[config.mk]
export PLATFORM = ihp-sg13g2
export DESIGN_NAME = addr_unshift_flat
export DESIGN_NICKNAME = d
export VERILOG_FILES = /design/src/rtl/addr_unshift_pkg.sv /design/src/rtl/addr_unshift_if.sv /design/src/rtl/addr_unshift_step.sv /design/src/rtl/addr_unshift.sv /design/src/flat_wrapper.sv
export SDC_FILE = /design/constraint.sdc
export NUM_CORES = 1
export LEC_CHECK = 0
export ABC_AREA = 0
export BUFFER_PORTS_ARGS = -buffer_cell sg13g2_buf_2
export CORE_UTILIZATION = 32
export CTS_BUF_LIST = sg13g2_buf_8 sg13g2_buf_16
export DETAILED_ROUTE_END_ITERATION = 8
export PLACE_DENSITY = 0.54
export SLEW_MARGIN = 20
export SYNTH_ARGS = -nofsm -noshare
export SYNTH_HDL_FRONTEND = slang
export SYNTH_HIERARCHICAL = 1
export SYNTH_SLANG_ARGS = --single-unit
[constraint.sdc]
create_clock -name clk -period 2.3 [get_ports clk]
set_input_delay 0.46 -clock clk [delete_from_list [all_inputs] [get_ports clk]]
set_output_delay 0.46 -clock clk [all_outputs]
set_load 0.01 [all_outputs]
[src/rtl/addr_unshift_pkg.sv]
// Shared definitions for the address unshift engine: shift direction codes and FSM states.
// Optional rotate-undo support is selected with UNSHIFT_ROTATE_EN.
package addr_unshift_pkg;

    localparam logic LEFT_SHIFT  = 1'b0;
    localparam logic RIGHT_SHIFT = 1'b1;

    typedef enum logic [1:0] {
        IDLE = 2'd0,
        RUN  = 2'd1,
        DONE = 2'd2
    } state_e;

endpackage

[src/rtl/addr_unshift_if.sv]
// Request/response bus of the unshift engine; in_rot exists only with UNSHIFT_ROTATE_EN.
// Both sides use valid/ready: a transfer happens on a rising edge where valid and ready are both 1.
interface addr_unshift_if #(
    parameter int WIDTH = 32,
    parameter int AMT_W = 5
);
    logic             in_valid;
    logic             in_ready;
    logic [WIDTH-1:0] in_data;
    logic [WIDTH-1:0] in_spill;
    logic             in_dir;
    logic [AMT_W-1:0] in_amt;
`ifdef UNSHIFT_ROTATE_EN
    logic             in_rot;
`endif
    logic             out_valid;
    logic             out_ready;
    logic [WIDTH-1:0] out_data;

`ifdef UNSHIFT_ROTATE_EN
    modport master (output in_valid, in_data, in_spill, in_dir, in_amt, in_rot, out_ready,
                    input  in_ready, out_valid, out_data);
    modport slave  (input  in_valid, in_data, in_spill, in_dir, in_amt, in_rot, out_ready,
                    output in_ready, out_valid, out_data);
`else
    modport master (output in_valid, in_data, in_spill, in_dir, in_amt, out_ready,
                    input  in_ready, out_valid, out_data);
    modport slave  (input  in_valid, in_data, in_spill, in_dir, in_amt, out_ready,
                    output in_ready, out_valid, out_data);
`endif

endinterface

[src/rtl/addr_unshift_step.sv]
// One restore step: shifts the word opposite to the original shift and inserts one bit.
module addr_unshift_step
    import addr_unshift_pkg::*;
#(
    parameter int WIDTH = 32
) (
    input  logic [WIDTH-1:0] data_i,
    input  logic             dir_i,
    input  logic             insert_bit_i,
    output logic [WIDTH-1:0] data_o
);

    always_comb begin
        if (dir_i == LEFT_SHIFT) begin
            data_o = {insert_bit_i, data_i[WIDTH-1:1]};
        end else begin
            data_o = {data_i[WIDTH-2:0], insert_bit_i};
        end
    end

endmodule

[src/rtl/addr_unshift.sv]
// Iterative inverse shifter: restores one bit position per clock from the shifted word plus spill.
// Define UNSHIFT_ROTATE_EN to add the in_rot rotate-undo mode.
module addr_unshift
    import addr_unshift_pkg::*;
#(
    parameter int WIDTH = 32,
    parameter int AMT_W = 5
) (
    input  logic          clk,
    input  logic          rst,
    addr_unshift_if.slave io,
    output state_e        state_o
);

    localparam logic [AMT_W-1:0] AMT_MAX = AMT_W'(WIDTH - 1);

    state_e           state_q;
    logic [AMT_W-1:0] cnt_q;
    logic [WIDTH-1:0] data_q;
    logic [WIDTH-1:0] spill_q;
    logic             dir_q;
`ifdef UNSHIFT_ROTATE_EN
    logic             rot_q;
`endif
    logic             out_valid_q;
    logic [WIDTH-1:0] out_data_q;

    logic [AMT_W-1:0] cnt_m1;
    logic [AMT_W-1:0] amt_clamped;
    logic             insert_bit;
    logic [WIDTH-1:0] data_d;

    // Out-of-range amounts saturate instead of wrapping.
    assign amt_clamped = (io.in_amt > AMT_MAX) ? AMT_MAX : io.in_amt;
    assign cnt_m1      = cnt_q - 1'b1;

    always_comb begin
        insert_bit = spill_q[cnt_m1];
`ifdef UNSHIFT_ROTATE_EN
        if (rot_q) begin
            insert_bit = (dir_q == LEFT_SHIFT) ? data_q[0] : data_q[WIDTH-1];
        end
`endif
    end

    addr_unshift_step #(.WIDTH(WIDTH)) u_step (
        .data_i       (data_q),
        .dir_i        (dir_q),
        .insert_bit_i (insert_bit),
        .data_o       (data_d)
    );

    always_ff @(posedge clk or posedge rst) begin
        if (rst) begin
            state_q     <= IDLE;
            cnt_q       <= '0;
            data_q      <= '0;
            spill_q     <= '0;
            dir_q       <= LEFT_SHIFT;
`ifdef UNSHIFT_ROTATE_EN
            rot_q       <= 1'b0;
`endif
            out_valid_q <= 1'b0;
            out_data_q  <= '0;
        end else begin
            case (state_q)
                IDLE: begin
                    if (io.in_valid) begin
                        data_q  <= io.in_data;
                        spill_q <= io.in_spill;
                        dir_q   <= io.in_dir;
`ifdef UNSHIFT_ROTATE_EN
                        rot_q   <= io.in_rot;
`endif
                        cnt_q   <= amt_clamped;
                        state_q <= (amt_clamped == '0) ? DONE : RUN;
                    end
                end
                RUN: begin
                    data_q <= data_d;
                    cnt_q  <= cnt_m1;
                    if (cnt_q == AMT_W'(1)) begin
                        state_q <= DONE;
                    end
                end
                DONE: begin
                    // First DONE cycle registers the result; it is presented from the next cycle on.
                    if (!out_valid_q) begin
                        out_valid_q <= 1'b1;
                        out_data_q  <= data_q;
                    end else if (io.out_ready) begin
                        out_valid_q <= 1'b0;
                        state_q     <= IDLE;
                    end
                end
                default: state_q <= IDLE;
            endcase
        end
    end

    assign io.in_ready  = (state_q == IDLE);
    assign io.out_valid = out_valid_q;
    assign io.out_data  = out_data_q;
    assign state_o      = state_q;

endmodule

[src/flat_wrapper.sv]
// flat-port wrapper written by rule: the top's interface ports become plain ports
module addr_unshift_flat import addr_unshift_pkg::*;
#(
    parameter int WIDTH = 32,
    parameter int AMT_W = 5
)
  (clk, rst, state_o, io_in_valid, io_in_data, io_in_spill, io_in_dir, io_in_amt, io_out_ready, io_in_ready, io_out_valid, io_out_data);
  addr_unshift_if #(.WIDTH(WIDTH), .AMT_W(AMT_W)) io_i ();
  input  logic clk;
  input  logic rst;
  output state_e state_o;
  input wire logic [$bits(io_i.in_valid)-1:0] io_in_valid;
  input wire logic [$bits(io_i.in_data)-1:0] io_in_data;
  input wire logic [$bits(io_i.in_spill)-1:0] io_in_spill;
  input wire logic [$bits(io_i.in_dir)-1:0] io_in_dir;
  input wire logic [$bits(io_i.in_amt)-1:0] io_in_amt;
  input wire logic [$bits(io_i.out_ready)-1:0] io_out_ready;
  output wire logic [$bits(io_i.in_ready)-1:0] io_in_ready;
  output wire logic [$bits(io_i.out_valid)-1:0] io_out_valid;
  output wire logic [$bits(io_i.out_data)-1:0] io_out_data;
  assign io_i.in_valid = io_in_valid;
  assign io_i.in_data = io_in_data;
  assign io_i.in_spill = io_in_spill;
  assign io_i.in_dir = io_in_dir;
  assign io_i.in_amt = io_in_amt;
  assign io_i.out_ready = io_out_ready;
  assign io_in_ready = io_i.in_ready;
  assign io_out_valid = io_i.out_valid;
  assign io_out_data = io_i.out_data;
  addr_unshift #(.WIDTH(WIDTH), .AMT_W(AMT_W)) u_core (.clk(clk), .rst(rst), .io(io_i), .state_o(state_o));
endmodule
---- Yosys cells after proc, flatten, opt, wreduce, memory -nomap -nowiden ----
Index checks and enable logic that the tools add are counted.
word-level totals
  flip-flop bits (word level) ............. 105
  bits of input ports ..................... 74
  output and inout bits ................... 36
  word-level logic and storage cells ...... 39
cells by class
  add/subtract/negate cells ............... 1
  magnitude comparators ................... 1
  equal/unequal tests ..................... 7
  multiplexer cells ....................... 15
  bitwise operators ....................... 1
  reduce and logical (&&, ||, !) cells .... 7
operator list
  kind                 number
  $mux 32              2
  $pmux 32 s2          1
  $mux 2               5
  $pmux 5 s2           1
  $lt 5x6->1 const B   1
  $pmux 2 s3           1
  $reduce_and 2->1     3
  $bmux 1 s5           1
  $eq 5x1->1 const B   1
  $logic_not 5->1      1
  $mux 5               1
  $sub 5x1->5 const B  1
  $ne 2x1->1 const B   2
  $ne 2x2->1 const B   2
  $reduce_and 4->1     1
  $mux 1               3
  $eq 2x1->1 const B   1
  $eq 2x2->1 const B   1
  $logic_not 2->1      1
  $reduce_bool 2->1    1
  $not 1->1            1

---- Longest topological paths before layout ----
Gate-level depths: netlist of the first run.
  depth in word-level cells ............... 5
  mapped depth ............................ 10

---- By module ----
Netlist of the first run, hierarchy kept.
by module, submodules not included
  module             instances  cells each  area an instance (µm²)
  addr_unshift       1          418         9091.7
  addr_unshift_step  1          36          765.7

---- Worst setup path before layout of the first run ----
No wires, ideal clock.
  path type ............................... reg2reg
  from .................................... register u_core.cnt_q[1]
  to ...................................... register u_core.data_q[31]
  data arrival time ....................... 1.046 ns
  data required time ...................... 2.178 ns
  setup slack ............................. 1.132 ns
  stages on the path, launching flop included .. 10
  path buffers ............................ 1
  period minus slack after synthesis ...... 1.168 ns
  path through ............................ dfrbpq_1 buf_16 nor2b_2 nor2b_1 nor4_1 a221oi_1 a22oi_1 mux2_2 a21oi_1 o21ai_1
on the way
  word-level cells in the longest chain between the ends .. 5
ends and longest elaborated chain
  item                          RTL line                 RTL
  start, declared               addr_unshift.sv:18       logic [AMT_W-1:0] cnt_q;
  start signal, assigned        addr_unshift.sv:75       cnt_q <= amt_clamped;
  start signal, assigned        addr_unshift.sv:81       cnt_q <= cnt_m1;
  $sub 5x1->5                   addr_unshift.sv:35       assign cnt_m1 = cnt_q - 1'b1;
  $bmux 1 s5                    addr_unshift.sv:38       insert_bit = spill_q[cnt_m1];
  $mux 1 (implied by the code)  addr_unshift.sv:38
  net u_core.insert_bit         addr_unshift.sv:30       logic insert_bit;
  $mux 32                       addr_unshift_step.sv:14  if (dir_i == LEFT_SHIFT) begin
  net u_core.data_d[31]         addr_unshift.sv:31       logic [WIDTH-1:0] data_d;
  $pmux 32 s2                   addr_unshift.sv:66       case (state_q)
  end signal, assigned          addr_unshift.sv:69       data_q <= io.in_data;
  end signal, assigned          addr_unshift.sv:80       data_q <= data_d;
  end, declared                 addr_unshift.sv:19       logic [WIDTH-1:0] data_q;
The timed path passes the listed nets, and every way through them passes these cells. The select of a mux whose other input is x is not followed.
A chain may end at the register's enable or synchronous reset.

---- Worst setup path in the final report of the first run ----
Ends and elaborated chain as after synthesis.

==> flow_metrics.py, run 1 <==
metrics = {
    "status": {
        "run_status": "finished with violations",
        "violations": "fanout limit",
    },
    "worst_setup_path": {
        "r2r_cells": 9,
        "reg2reg_slack_ps": 720,
        "worstSetupEndpointType": "register",
        "required_ps": 2490,
        "crit_type": "register to register",
        "crit_fanout": 8,
        "r2r-end": "u_core/data_q[31]",
        "worstReg2RegStart": "u_core/cnt_q[1]",
        "critPathLaunchType": "register",
        "arrival_ps": 1760,
    },
    "place": {
        "place_hpwl_um": 14800,
        "gp_congestion": 0.556,
        "io_buffers": 109,
        "place_area_um2": 10500,
    },
    "global_route": {
        "antenna_found_initial": 0,
        "grt_pass1_wl_um": 28600,
        "gr-total-overflow": 0,
        "grt_max_degree": 17,
        "grt_use_total_pct": 5.76,
        "grt_pass1_vias": 4158,
    },
    "route": {
        "vias": 3641,
        "wl_metal4_um": 73,
        "drt-metal2-wl_um": 9430,
        "route.metal3.wl_um": 9090,
        "wire_per_inst_um": 30.4,
        "antenna_left": 0,
        "drc": 0,
        "drt_iter0_drc": 179,
        "viasPerCell": 5.96,
        "first_pass_iters": 4,
        "wl_um": 18600,
    },
    "timing": {
        "drv_fanout": 1,
        "setup-violations-final": 0,
        "finalCritPeriodShare_pct": 68.5,
        "slew_violations": 0,
        "rsz0062_at_grt": "false",
        "worstMarginPinSlew_ps": 355,
        "max_freq_mhz": 635,
        "relSlewSlack_pct": 85.8,
        "finalHoldViolCount": 0,
        "fin_worst_skew_ps": 12.3,
        "final.setup.tns_ps": 0,
        "finalCriticalPeriod_ps": 1580,
    },
    "clock_tree": {
        "clk_latency_ps": 310,
        "numCtsBuffers": 17,
        "cts_tree": "built",
        "cts_htree_levels": 4,
        "numClockSinks": 105,
        "cts_resized": 0,
        "cts_setup_buffers": 0,
        "cts_root_buf": "buf_8",
        "clockBufferDepth": 2,
        "cts_hold_buf": 0,
        "clkTransAtPathRegs_ps": 30,
    },
    "layout": {
        "area_growth_pct": 14.1,
        "final_core_util_pct": 36.9,
        "drive_gt1_share_pct": 23.6,
        "fill_cells": 1908,
        "fin_area_um2": 11200,
        "layout.nets": 680,
        "antenna_cells": 0,
    },
    "power": {
        "leakage_nw": 1270,
        "ir_worst_vdd_v": 0.00883,
        "powerDensity_nw_per_um2": 669,
    },
    "flow_run": {
        "drv_cap": 0,
    },
    "synth": {
        "yosysWarnings": 5,
        "synth-xor-area-share_pct": 0,
        "synth_comb_area_leader": "multiplexers",
        "syn_area_um2": 9860,
        "synth_compound_gate_area_share_pct": 8.96,
        "synth-simple-area-share_pct": 9.63,
        "synth_cells": 454,
        "ys_ff_latch": 105,
        "synthMuxAreaShare_pct": 20.2,
        "ys_types": 28,
        "ys_seq_area_share_pct": 52.2,
        "synth_fp_nets": 528,
        "synth.avg_cell_area_um2": 21.7,
    },
    "worst_hold_path": {
        "holdPathEnd": "u_core/data_q[31]",
        "hold_path_class": "register to register",
        "hold_start": "u_core/data_q[31]",
        "min_path_cells": 2,
    },
    "die": {
        "die-height_um": 211,
        "row_count": 46,
        "top_level_ports": 110,
        "core-area_um2": 30500,
        "initial_utilization_pct": 32.4,
        "fp.dieW_um": 211,
        "die_area_um2": 44300,
        "taps": 0,
    },
}
[worst max-delay path, stage by stage (launching register included)]
cell and delay (ps):
dfrbpq_1 290, buf_1 230, nor2b_2 190, nor2b_1 130
nor4_1 50, a221oi_1 150, a22oi_1 140, mux2_2 160
a21oi_1 70, o21ai_1 60
[layer usage]
| layer | vias to the layer above | share of wire [%] | GRT usage, % |
|---|---|---|---|
| Metal5 | - | 0 | 0 |
| Metal4 | 0 | 0.39 | 0 |
| Metal3 | 17 | 49 | 10.0 |
| Metal2 | 1634 | 51 | 13.3 |
| Metal1 | 1990 | - | - |
[logic make-up after synthesis]
group | Yosys count
AOI/OAI and AO/OA | 93
DFF | 105
buffers and inverters | 42
and+or+nand+nor | 109
muxes | 105
[cell usage in the layout, fill, tap and decap left out, types with 4 or more instances in the layout]
master and count:
inv_1 12, a221oi_1 4, nor2_1 10, nand2_1 39, a22oi_1 8, mux2_1 99, nand2b_1 5, o21ai_1 46
a21oi_1 34, buf_16 16, buf_2 114, nor2b_1 6, dfrbpq_1 105, buf_1 54, and2_1 34, mux4_1 4
[state kept, by name (all words and copies together) (netlist names)]
signal,cells
u_core/cnt_q,5
u_core/io.out_valid,1
u_core/state_o,2
u_core/data_q,32
u_core/io.out_data,32
u_core/spill_q,32
u_core/dir_q,1
[through the flow]
step           std cells  power, mW  hold WS (ps)  setup slack, ps
6_report             611       7.52           297              724
4_1_cts              611       7.60           300              675
3_3_place_gp         587       5.97           294              737
3_5_place_dp         587       6.00           291              704
5_1_grt              611       7.93           327              578
2_1_floorplan        454       5.79           272              713
[how the worst max path moves through the flow]
stage / start / cells past startpoint / to
after CTS: u_core/cnt_q[1] / 9 / u_core/data_q[31]
final: u_core/cnt_q[1] / 9 / u_core/data_q[31]
after global routing: u_core/cnt_q[1] / 9 / u_core/data_q[0]
after detailed placement: u_core/cnt_q[1] / 9 / u_core/data_q[31]
after floorplan: rst / 1 / u_core/cnt_q[0]
after global placement: u_core/cnt_q[1] / 9 / u_core/data_q[31]
[cell usage after synthesis, drive strengths merged]
cell	instances	area share (%)
mux4	4	1.5
or2	1	0.092
nand2	41	3.1
a22oi	8	0.88
nor2	13	1.1
nor3	1	0.17
mux2	101	19
nand2b	5	0.46
nor2b	7	0.68
nor4	4	0.66
a21o	1	0.13
dfrbpq	105	52
buf	35	8.4
a21oi	34	3.1
o21ai	46	4.2
nand3	3	0.28
a221oi	4	0.59
and2	34	3.1
inv	7	0.68
[layout make-up]
| cell class | instances | area, um2 | share of cell area, % |
|---|---|---|---|
| Timing Repair Buffer | 168 | 1430 | 12.7 |
| Multi-Input combinational cell | 307 | 3820 | 34.0 |
| Inverter | 7 | 68.9 | 0.613 |
| Clock buffer | 17 | 749 | 6.66 |
| Sequential cell | 105 | 5140 | 45.7 |
| Clock inverter | 7 | 38.1 | 0.339 |
[power breakdown]
part	switching (mW)	internal (mW)	total, mW
Combinational	0.913	1.13	2.05
Sequential	0.395	3.50	3.89
Clock	0.531	1.05	1.58
Total	1.84	5.68	7.52
Note: power is estimated with default switching activity, not from simulation.
==> run 2: changes to the inputs <==
==> constraint.sdc (replaced) <==
create_clock -name clk -period 1.4 [get_ports clk]
set_input_delay 0.28 -clock clk [delete_from_list [all_inputs] [get_ports clk]]
set_output_delay 0.28 -clock clk [all_outputs]
set_load 0.01 [all_outputs]
==> run 2 against run 1 <==
The run still ends with fanout limit unresolved. Utilization is 0.85 points higher. Flip-flop and latch count stayed put. First-iteration DRC count is 20% lower. Count of clock-buffer cells in the layout stayed put. Die area stayed put. Largest cell class unchanged. Largest power group unchanged. Highest routed layer is now Metal5.
==> flow_metrics.py, run 2 (synthesis results as in run 1) <==
metrics = {
    "layout": {
        "area_growth_pct": 16.7,
        "layout.nets": 697,
        "seq_area_um2": 5150,
        "layout_commonest_cell": "buf_2",
        "final_core_util_pct": 37.8,
        "fill_cells": 1893,
        "mostFrequentLayoutCells": "127 x buf_2, 103 x dfrbpq_1, 99 x mux2_1, 52 x buf_1, 46 x o21ai_1",
        "multi_input_area_um2": 3840,
        "drive_gt1_share_pct": 26.8,
        "fin_area_um2": 11500,
        "antenna_cells": 0,
    },
    "status": {
        "violations": "fanout limit",
        "run_status": "finished with violations",
    },
    "timing": {
        "drv_fanout": 1,
        "max_freq_mhz": 772,
        "finalCriticalPeriod_ps": 1290,
        "worstMarginPinSlew_ps": 293,
        "slew_violations": 0,
        "rsz0062_at_grt": "true",
        "finalCritPeriodShare_pct": 92.5,
        "finalHoldViolCount": 0,
        "setup_slack_ps": 105,
        "fin_worst_skew_ps": 11.5,
        "relSlewSlack_pct": 88.3,
        "setup-violations-final": 0,
    },
    "worst_setup_path": {
        "path_delay_family": "compound AO/OA/AOI/OAI gates",
        "path_cells": "buf_1, mux2_1, a22oi_1, o21ai_1, nand2_1, a22oi_1, mux2_2, a21oi_2, o21ai_1",
        "crit_cells": 9,
        "arrival_ps": 1460,
        "slowest_delay_ps": 220,
        "cpMaxStageDelayCell": "dfrbpq_2",
        "crit_fanout": 7,
        "r2r_cells": 9,
        "crit_type": "register to register",
        "critPathLaunchType": "register",
        "worstSetupEndpointType": "register",
        "cp_num_buf_inv": 1,
        "required_ps": 1570,
    },
    "clock_tree": {
        "clk_latency_ps": 310,
        "clockBufferDepth": 2,
        "cts_tree": "built",
        "cts_htree_levels": 4,
        "numClockSinks": 105,
        "clkTransAtPathRegs_ps": 30,
        "numCtsBuffers": 17,
        "cts_root_buf": "buf_8",
    },
    "place": {
        "place_hpwl_um": 15100,
        "place_area_um2": 10700,
        "gp_congestion": 0.545,
        "pre_cts_slack_ps": 20.3,
        "io_buffers": 109,
    },
    "power": {
        "ir_worst_vdd_v": 0.0181,
        "leakage_nw": 1260,
        "powerDensity_nw_per_um2": 1100,
    },
    "worst_hold_path": {
        "hold_path_class": "primary input to register",
        "min_path_cells": 2,
    },
    "route": {
        "drt-metal2-wl_um": 9520,
        "vias": 3781,
        "first_pass_iters": 4,
        "drt_iter0_drc": 144,
        "route.metal3.wl_um": 9100,
        "drc": 0,
        "wl_metal4_um": 245,
        "viasPerCell": 6.02,
        "antenna_left": 0,
        "wire_per_inst_um": 30.1,
        "wl_um": 18900,
    },
    "global_route": {
        "antenna_found_initial": 0,
        "grt_pass1_wl_um": 29100,
        "gr-total-overflow": 0,
        "grt_use_total_pct": 5.88,
        "grt_pass1_vias": 4198,
        "grt_max_degree": 17,
    },
    "flow_run": {
        "drv_cap": 0,
    },
    "die": {
        "core-area_um2": 30500,
        "die-height_um": 211,
        "die_area_um2": 44300,
        "fp.dieW_um": 211,
        "top_level_ports": 110,
        "initial_utilization_pct": 32.4,
        "taps": 0,
        "row_count": 46,
    },
}
-- run 2: worst register-to-register path: cells and delay by family (launching register included) --
| kind | cells | stage delay, ps |
|---|---|---|
| AO/OA/AOI/OAI | 5 | 470 |
| multiplexers | 2 | 300 |
| buffers and inverters | 1 | 100 |
| AND/OR/NAND/NOR | 1 | 70 |
| flip-flops | 1 | 220 |
-- run 2: stage by stage --
step | power, mW | hold WS [ps] | setup TNS (ps) | cells
3_5_place_dp | 10.0 | 306 | 0 | 600
3_3_place_gp | 9.98 | 303 | 0 | 600
2_1_floorplan | 9.51 | 272 | 0 | 454
5_1_grt | 13.3 | 125 | -50.1 | 628
6_report | 12.6 | 165 | 0 | 628
4_1_cts | 12.7 | 147 | 0 | 624
-- run 2: what timing repair did --
item | CTS | global route
setup buffers | 0 | 4
pin swaps | 1 | 4
endpoints found under the setup margin | 1 | 3
resized for setup | 0 | 7
hold buffers | 0 | 0
endpoints found under the hold margin | 0 | 0
-- run 2: path summary, 6_finish.rpt --
path                                   from                     to  slack, ps
min in group asynchronous               rst  u_core/io.out_data[4]        220
hold / removal                    io_in_dir           u_core/dir_q        160
hold reg to reg            u_core/data_q[3]       u_core/data_q[3]        310
max in group asynchronous               rst      u_core/data_q[24]        800
setup reg to reg            u_core/cnt_q[1]      u_core/data_q[31]        110
setup / recovery            u_core/cnt_q[1]      u_core/data_q[31]        110
-- run 2: layer usage --
metal | GRT usage [%] | share of wire, %
Metal2 | 13.6 | 50
Metal3 | 10.2 | 48
Metal4 | 0.0599 | 1.3
Metal5 | 0 | 0.042
-- run 2: area by class of cell --
class,instances,share of cell area (%)
multi-input combinational,307,33.3
clock inverter,7,0.331
clock buffer,17,6.51
timing repair buffer,185,14.4
inverter,7,0.631
sequential,105,44.7
-- run 2: where the power goes --
group,switching (mW),internal [mW]
logic,1.55,2.04
clock network,0.878,1.73
registers,0.677,5.75
==> run 3: changes to the inputs <==
--- a/config.mk
+++ b/config.mk
@@ -10,7 +10,7 @@
 export CORE_UTILIZATION = 32
 export CTS_BUF_LIST = sg13g2_buf_8 sg13g2_buf_16
 export DETAILED_ROUTE_END_ITERATION = 8
-export PLACE_DENSITY = 0.54
+export PLACE_DENSITY = 0.52
 export SLEW_MARGIN = 20
 export SYNTH_ARGS = -nofsm -noshare
 export SYNTH_HDL_FRONTEND = slang
==> constraint.sdc (replaced) <==
create_clock -name clk -period 1.27 [get_ports clk]
set_input_delay 0.127 -clock clk [delete_from_list [all_inputs] [get_ports clk]]
set_output_delay 0.127 -clock clk [all_outputs]
set_load 0.01 [all_outputs]
==> run 3 against run 2 <==
The flow still finishes with violations (fanout limit). Count of clock-buffer cells in the layout is the same. Clock power grew 10%. Wire length grew 2.3%. Combinational power grew 14%. Sequential power grew 9.8%. Worst setup slack lost 83 ps. Sequential share of layout area shrank 1.9 points. Utilization grew 1.7 points. Cell area grew 4.4%. First-iteration DRC count shrank 12%. Global-route usage is essentially flat. Critical endpoint unchanged. Highest routed layer is now Metal4.
==> flow_metrics.py, run 3 (synthesis results as in run 1) <==
metrics = {
    "route": {
        "first_pass_iters": 4,
        "drt_iter0_drc": 127,
        "drt-metal2-wl_um": 9780,
        "route.metal3.wl_um": 9280,
        "wl_metal4_um": 251,
        "drc": 0,
        "wire_per_inst_um": 29.4,
        "wl_um": 19300,
        "vias": 3895,
        "viasPerCell": 5.94,
        "antenna_left": 0,
        "topRoutingLayerUsed": "Metal4",
    },
    "flow_run": {
        "drv_cap": 0,
    },
    "clock_tree": {
        "numClockSinks": 105,
        "cts_tree": "built",
        "clockBufferDepth": 2,
        "numCtsBuffers": 17,
        "cts_root_buf": "buf_8",
        "cts_htree_levels": 4,
        "clkTransAtPathRegs_ps": 30,
        "clk_latency_ps": 300,
    },
    "worst_setup_path": {
        "crit_fanout": 8,
        "critPathLaunchType": "register",
        "worstSetupEndpointType": "register",
        "required_ps": 1450,
        "crit_type": "register to register",
        "r2r_cells": 8,
        "arrival_ps": 1420,
    },
    "die": {
        "die_area_um2": 44300,
        "row_count": 46,
        "taps": 0,
        "die-height_um": 211,
        "fp.dieW_um": 211,
        "top_level_ports": 110,
        "initial_utilization_pct": 32.4,
        "core-area_um2": 30500,
    },
    "timing": {
        "worstMarginPinSlew_ps": 293,
        "finalHoldViolCount": 0,
        "final.setup.tns_ps": 0,
        "finalCritPeriodShare_pct": 98.2,
        "rsz0062_at_grt": "true",
        "relSlewSlack_pct": 88.3,
        "slew_violations": 0,
        "finalCriticalPeriod_ps": 1250,
        "drv_fanout": 1,
        "whs_ps": 22.1,
        "max_freq_mhz": 802,
        "setup-violations-final": 0,
        "setup_slack_ps": 22.9,
        "fin_worst_skew_ps": 4.40,
    },
    "layout": {
        "drive_gt1_share_pct": 28.2,
        "layout.nets": 725,
        "fin_area_um2": 12000,
        "mostFrequentLayoutCells": "128 x buf_2, 101 x dfrbpq_1, 99 x mux2_1, 47 x buf_1, 46 x o21ai_1",
        "antenna_cells": 0,
        "layout_commonest_cell": "buf_2",
        "area_growth_pct": 21.9,
    },
    "worst_hold_path": {
        "hold_path_class": "primary input to register",
        "min_path_cells": 2,
    },
    "place": {
        "place_hpwl_um": 15400,
        "gp_congestion": 0.525,
        "pre_cts_slack_ps": -60.2,
        "io_buffers": 109,
        "place_area_um2": 10800,
    },
    "global_route": {
        "grt_pass1_wl_um": 29600,
        "grt_use_total_pct": 5.92,
        "grt_max_degree": 17,
        "gr-total-overflow": 0,
        "grt_pass1_vias": 4280,
        "antenna_found_initial": 0,
    },
    "power": {
        "leakage_nw": 1240,
        "powerDensity_nw_per_um2": 1170,
        "ir_worst_vdd_v": 0.0102,
    },
    "status": {
        "run_status": "finished with violations",
        "violations": "fanout limit",
    },
}
==> run 3: cell types whose count changed in the layout (fill, tap and decap cells not counted), sizes merged <==
cell / change
dlygate4sd3: +20
buf: +8
==> run 3: timing repair <==
item,4_1_cts,5_1_grt
setup endpoints to repair,2,78
setup buffers,2,3
resized for setup,4,9
pin swaps,1,4
endpoints found under the hold margin,15,5
hold buffers,15,5
==> run 3: layout make-up <==
cell class,instances,area [um2]
timing repair buffer,213,2150
clock buffer,17,749
multi-input combinational,307,3850
fill,1879,18500
inverter,7,68.9
clock inverter,7,38.1
sequential,105,5150
==> run 3: worst max-delay path, stage by stage, from the launching register on <==
cell and delay, ps:
dfrbpq_2 230, nor2b_2 150, nor2b_2 130, nor4_2 40, a221oi_1 160, a22oi_1 140, mux2_2 160, a21oi_2 60
o21ai_1 50
==> run 3: worst paths after layout <==
| path | endpoint | startpoint | slack (ps) |
|---|---|---|---|
| setup reg to reg | u_core/data_q[31] | u_core/cnt_q[1] | 20 |
| hold reg to reg | u_core/data_q[0] | u_core/data_q[0] | 310 |
| max in group asynchronous | u_core/io.out_data[20] | rst | 740 |
| hold / removal | u_core/spill_q[10] | io_in_spill[10] | 20 |
| setup / recovery | u_core/data_q[31] | u_core/cnt_q[1] | 20 |
| min in group asynchronous | u_core/data_q[3] | rst | 140 |
==> run 3: routing by layer <==
metal	global-route usage (%)	vias to the layer above
Metal1	-	2077
Metal2	13.8	1776
Metal3	10.2	42
Metal4	0	0
Metal5	0	-
==> run 3: stage by stage <==
step | utilization, % | cells | total power, mW
2_1_floorplan | - | 454 | 10.5
3_3_place_gp | 35.5 | 607 | 11.1
3_5_place_dp | 35.5 | 607 | 11.1
4_1_cts | 38.9 | 648 | 14.1
5_1_grt | 39.4 | 656 | 14.8
6_report | 39.4 | 656 | 14.0
==> run 3: power by group <==
group	switching (mW)	internal [mW]
combinational	1.72	2.36
clock	0.981	1.90
sequential	0.718	6.34
total	3.42	10.6
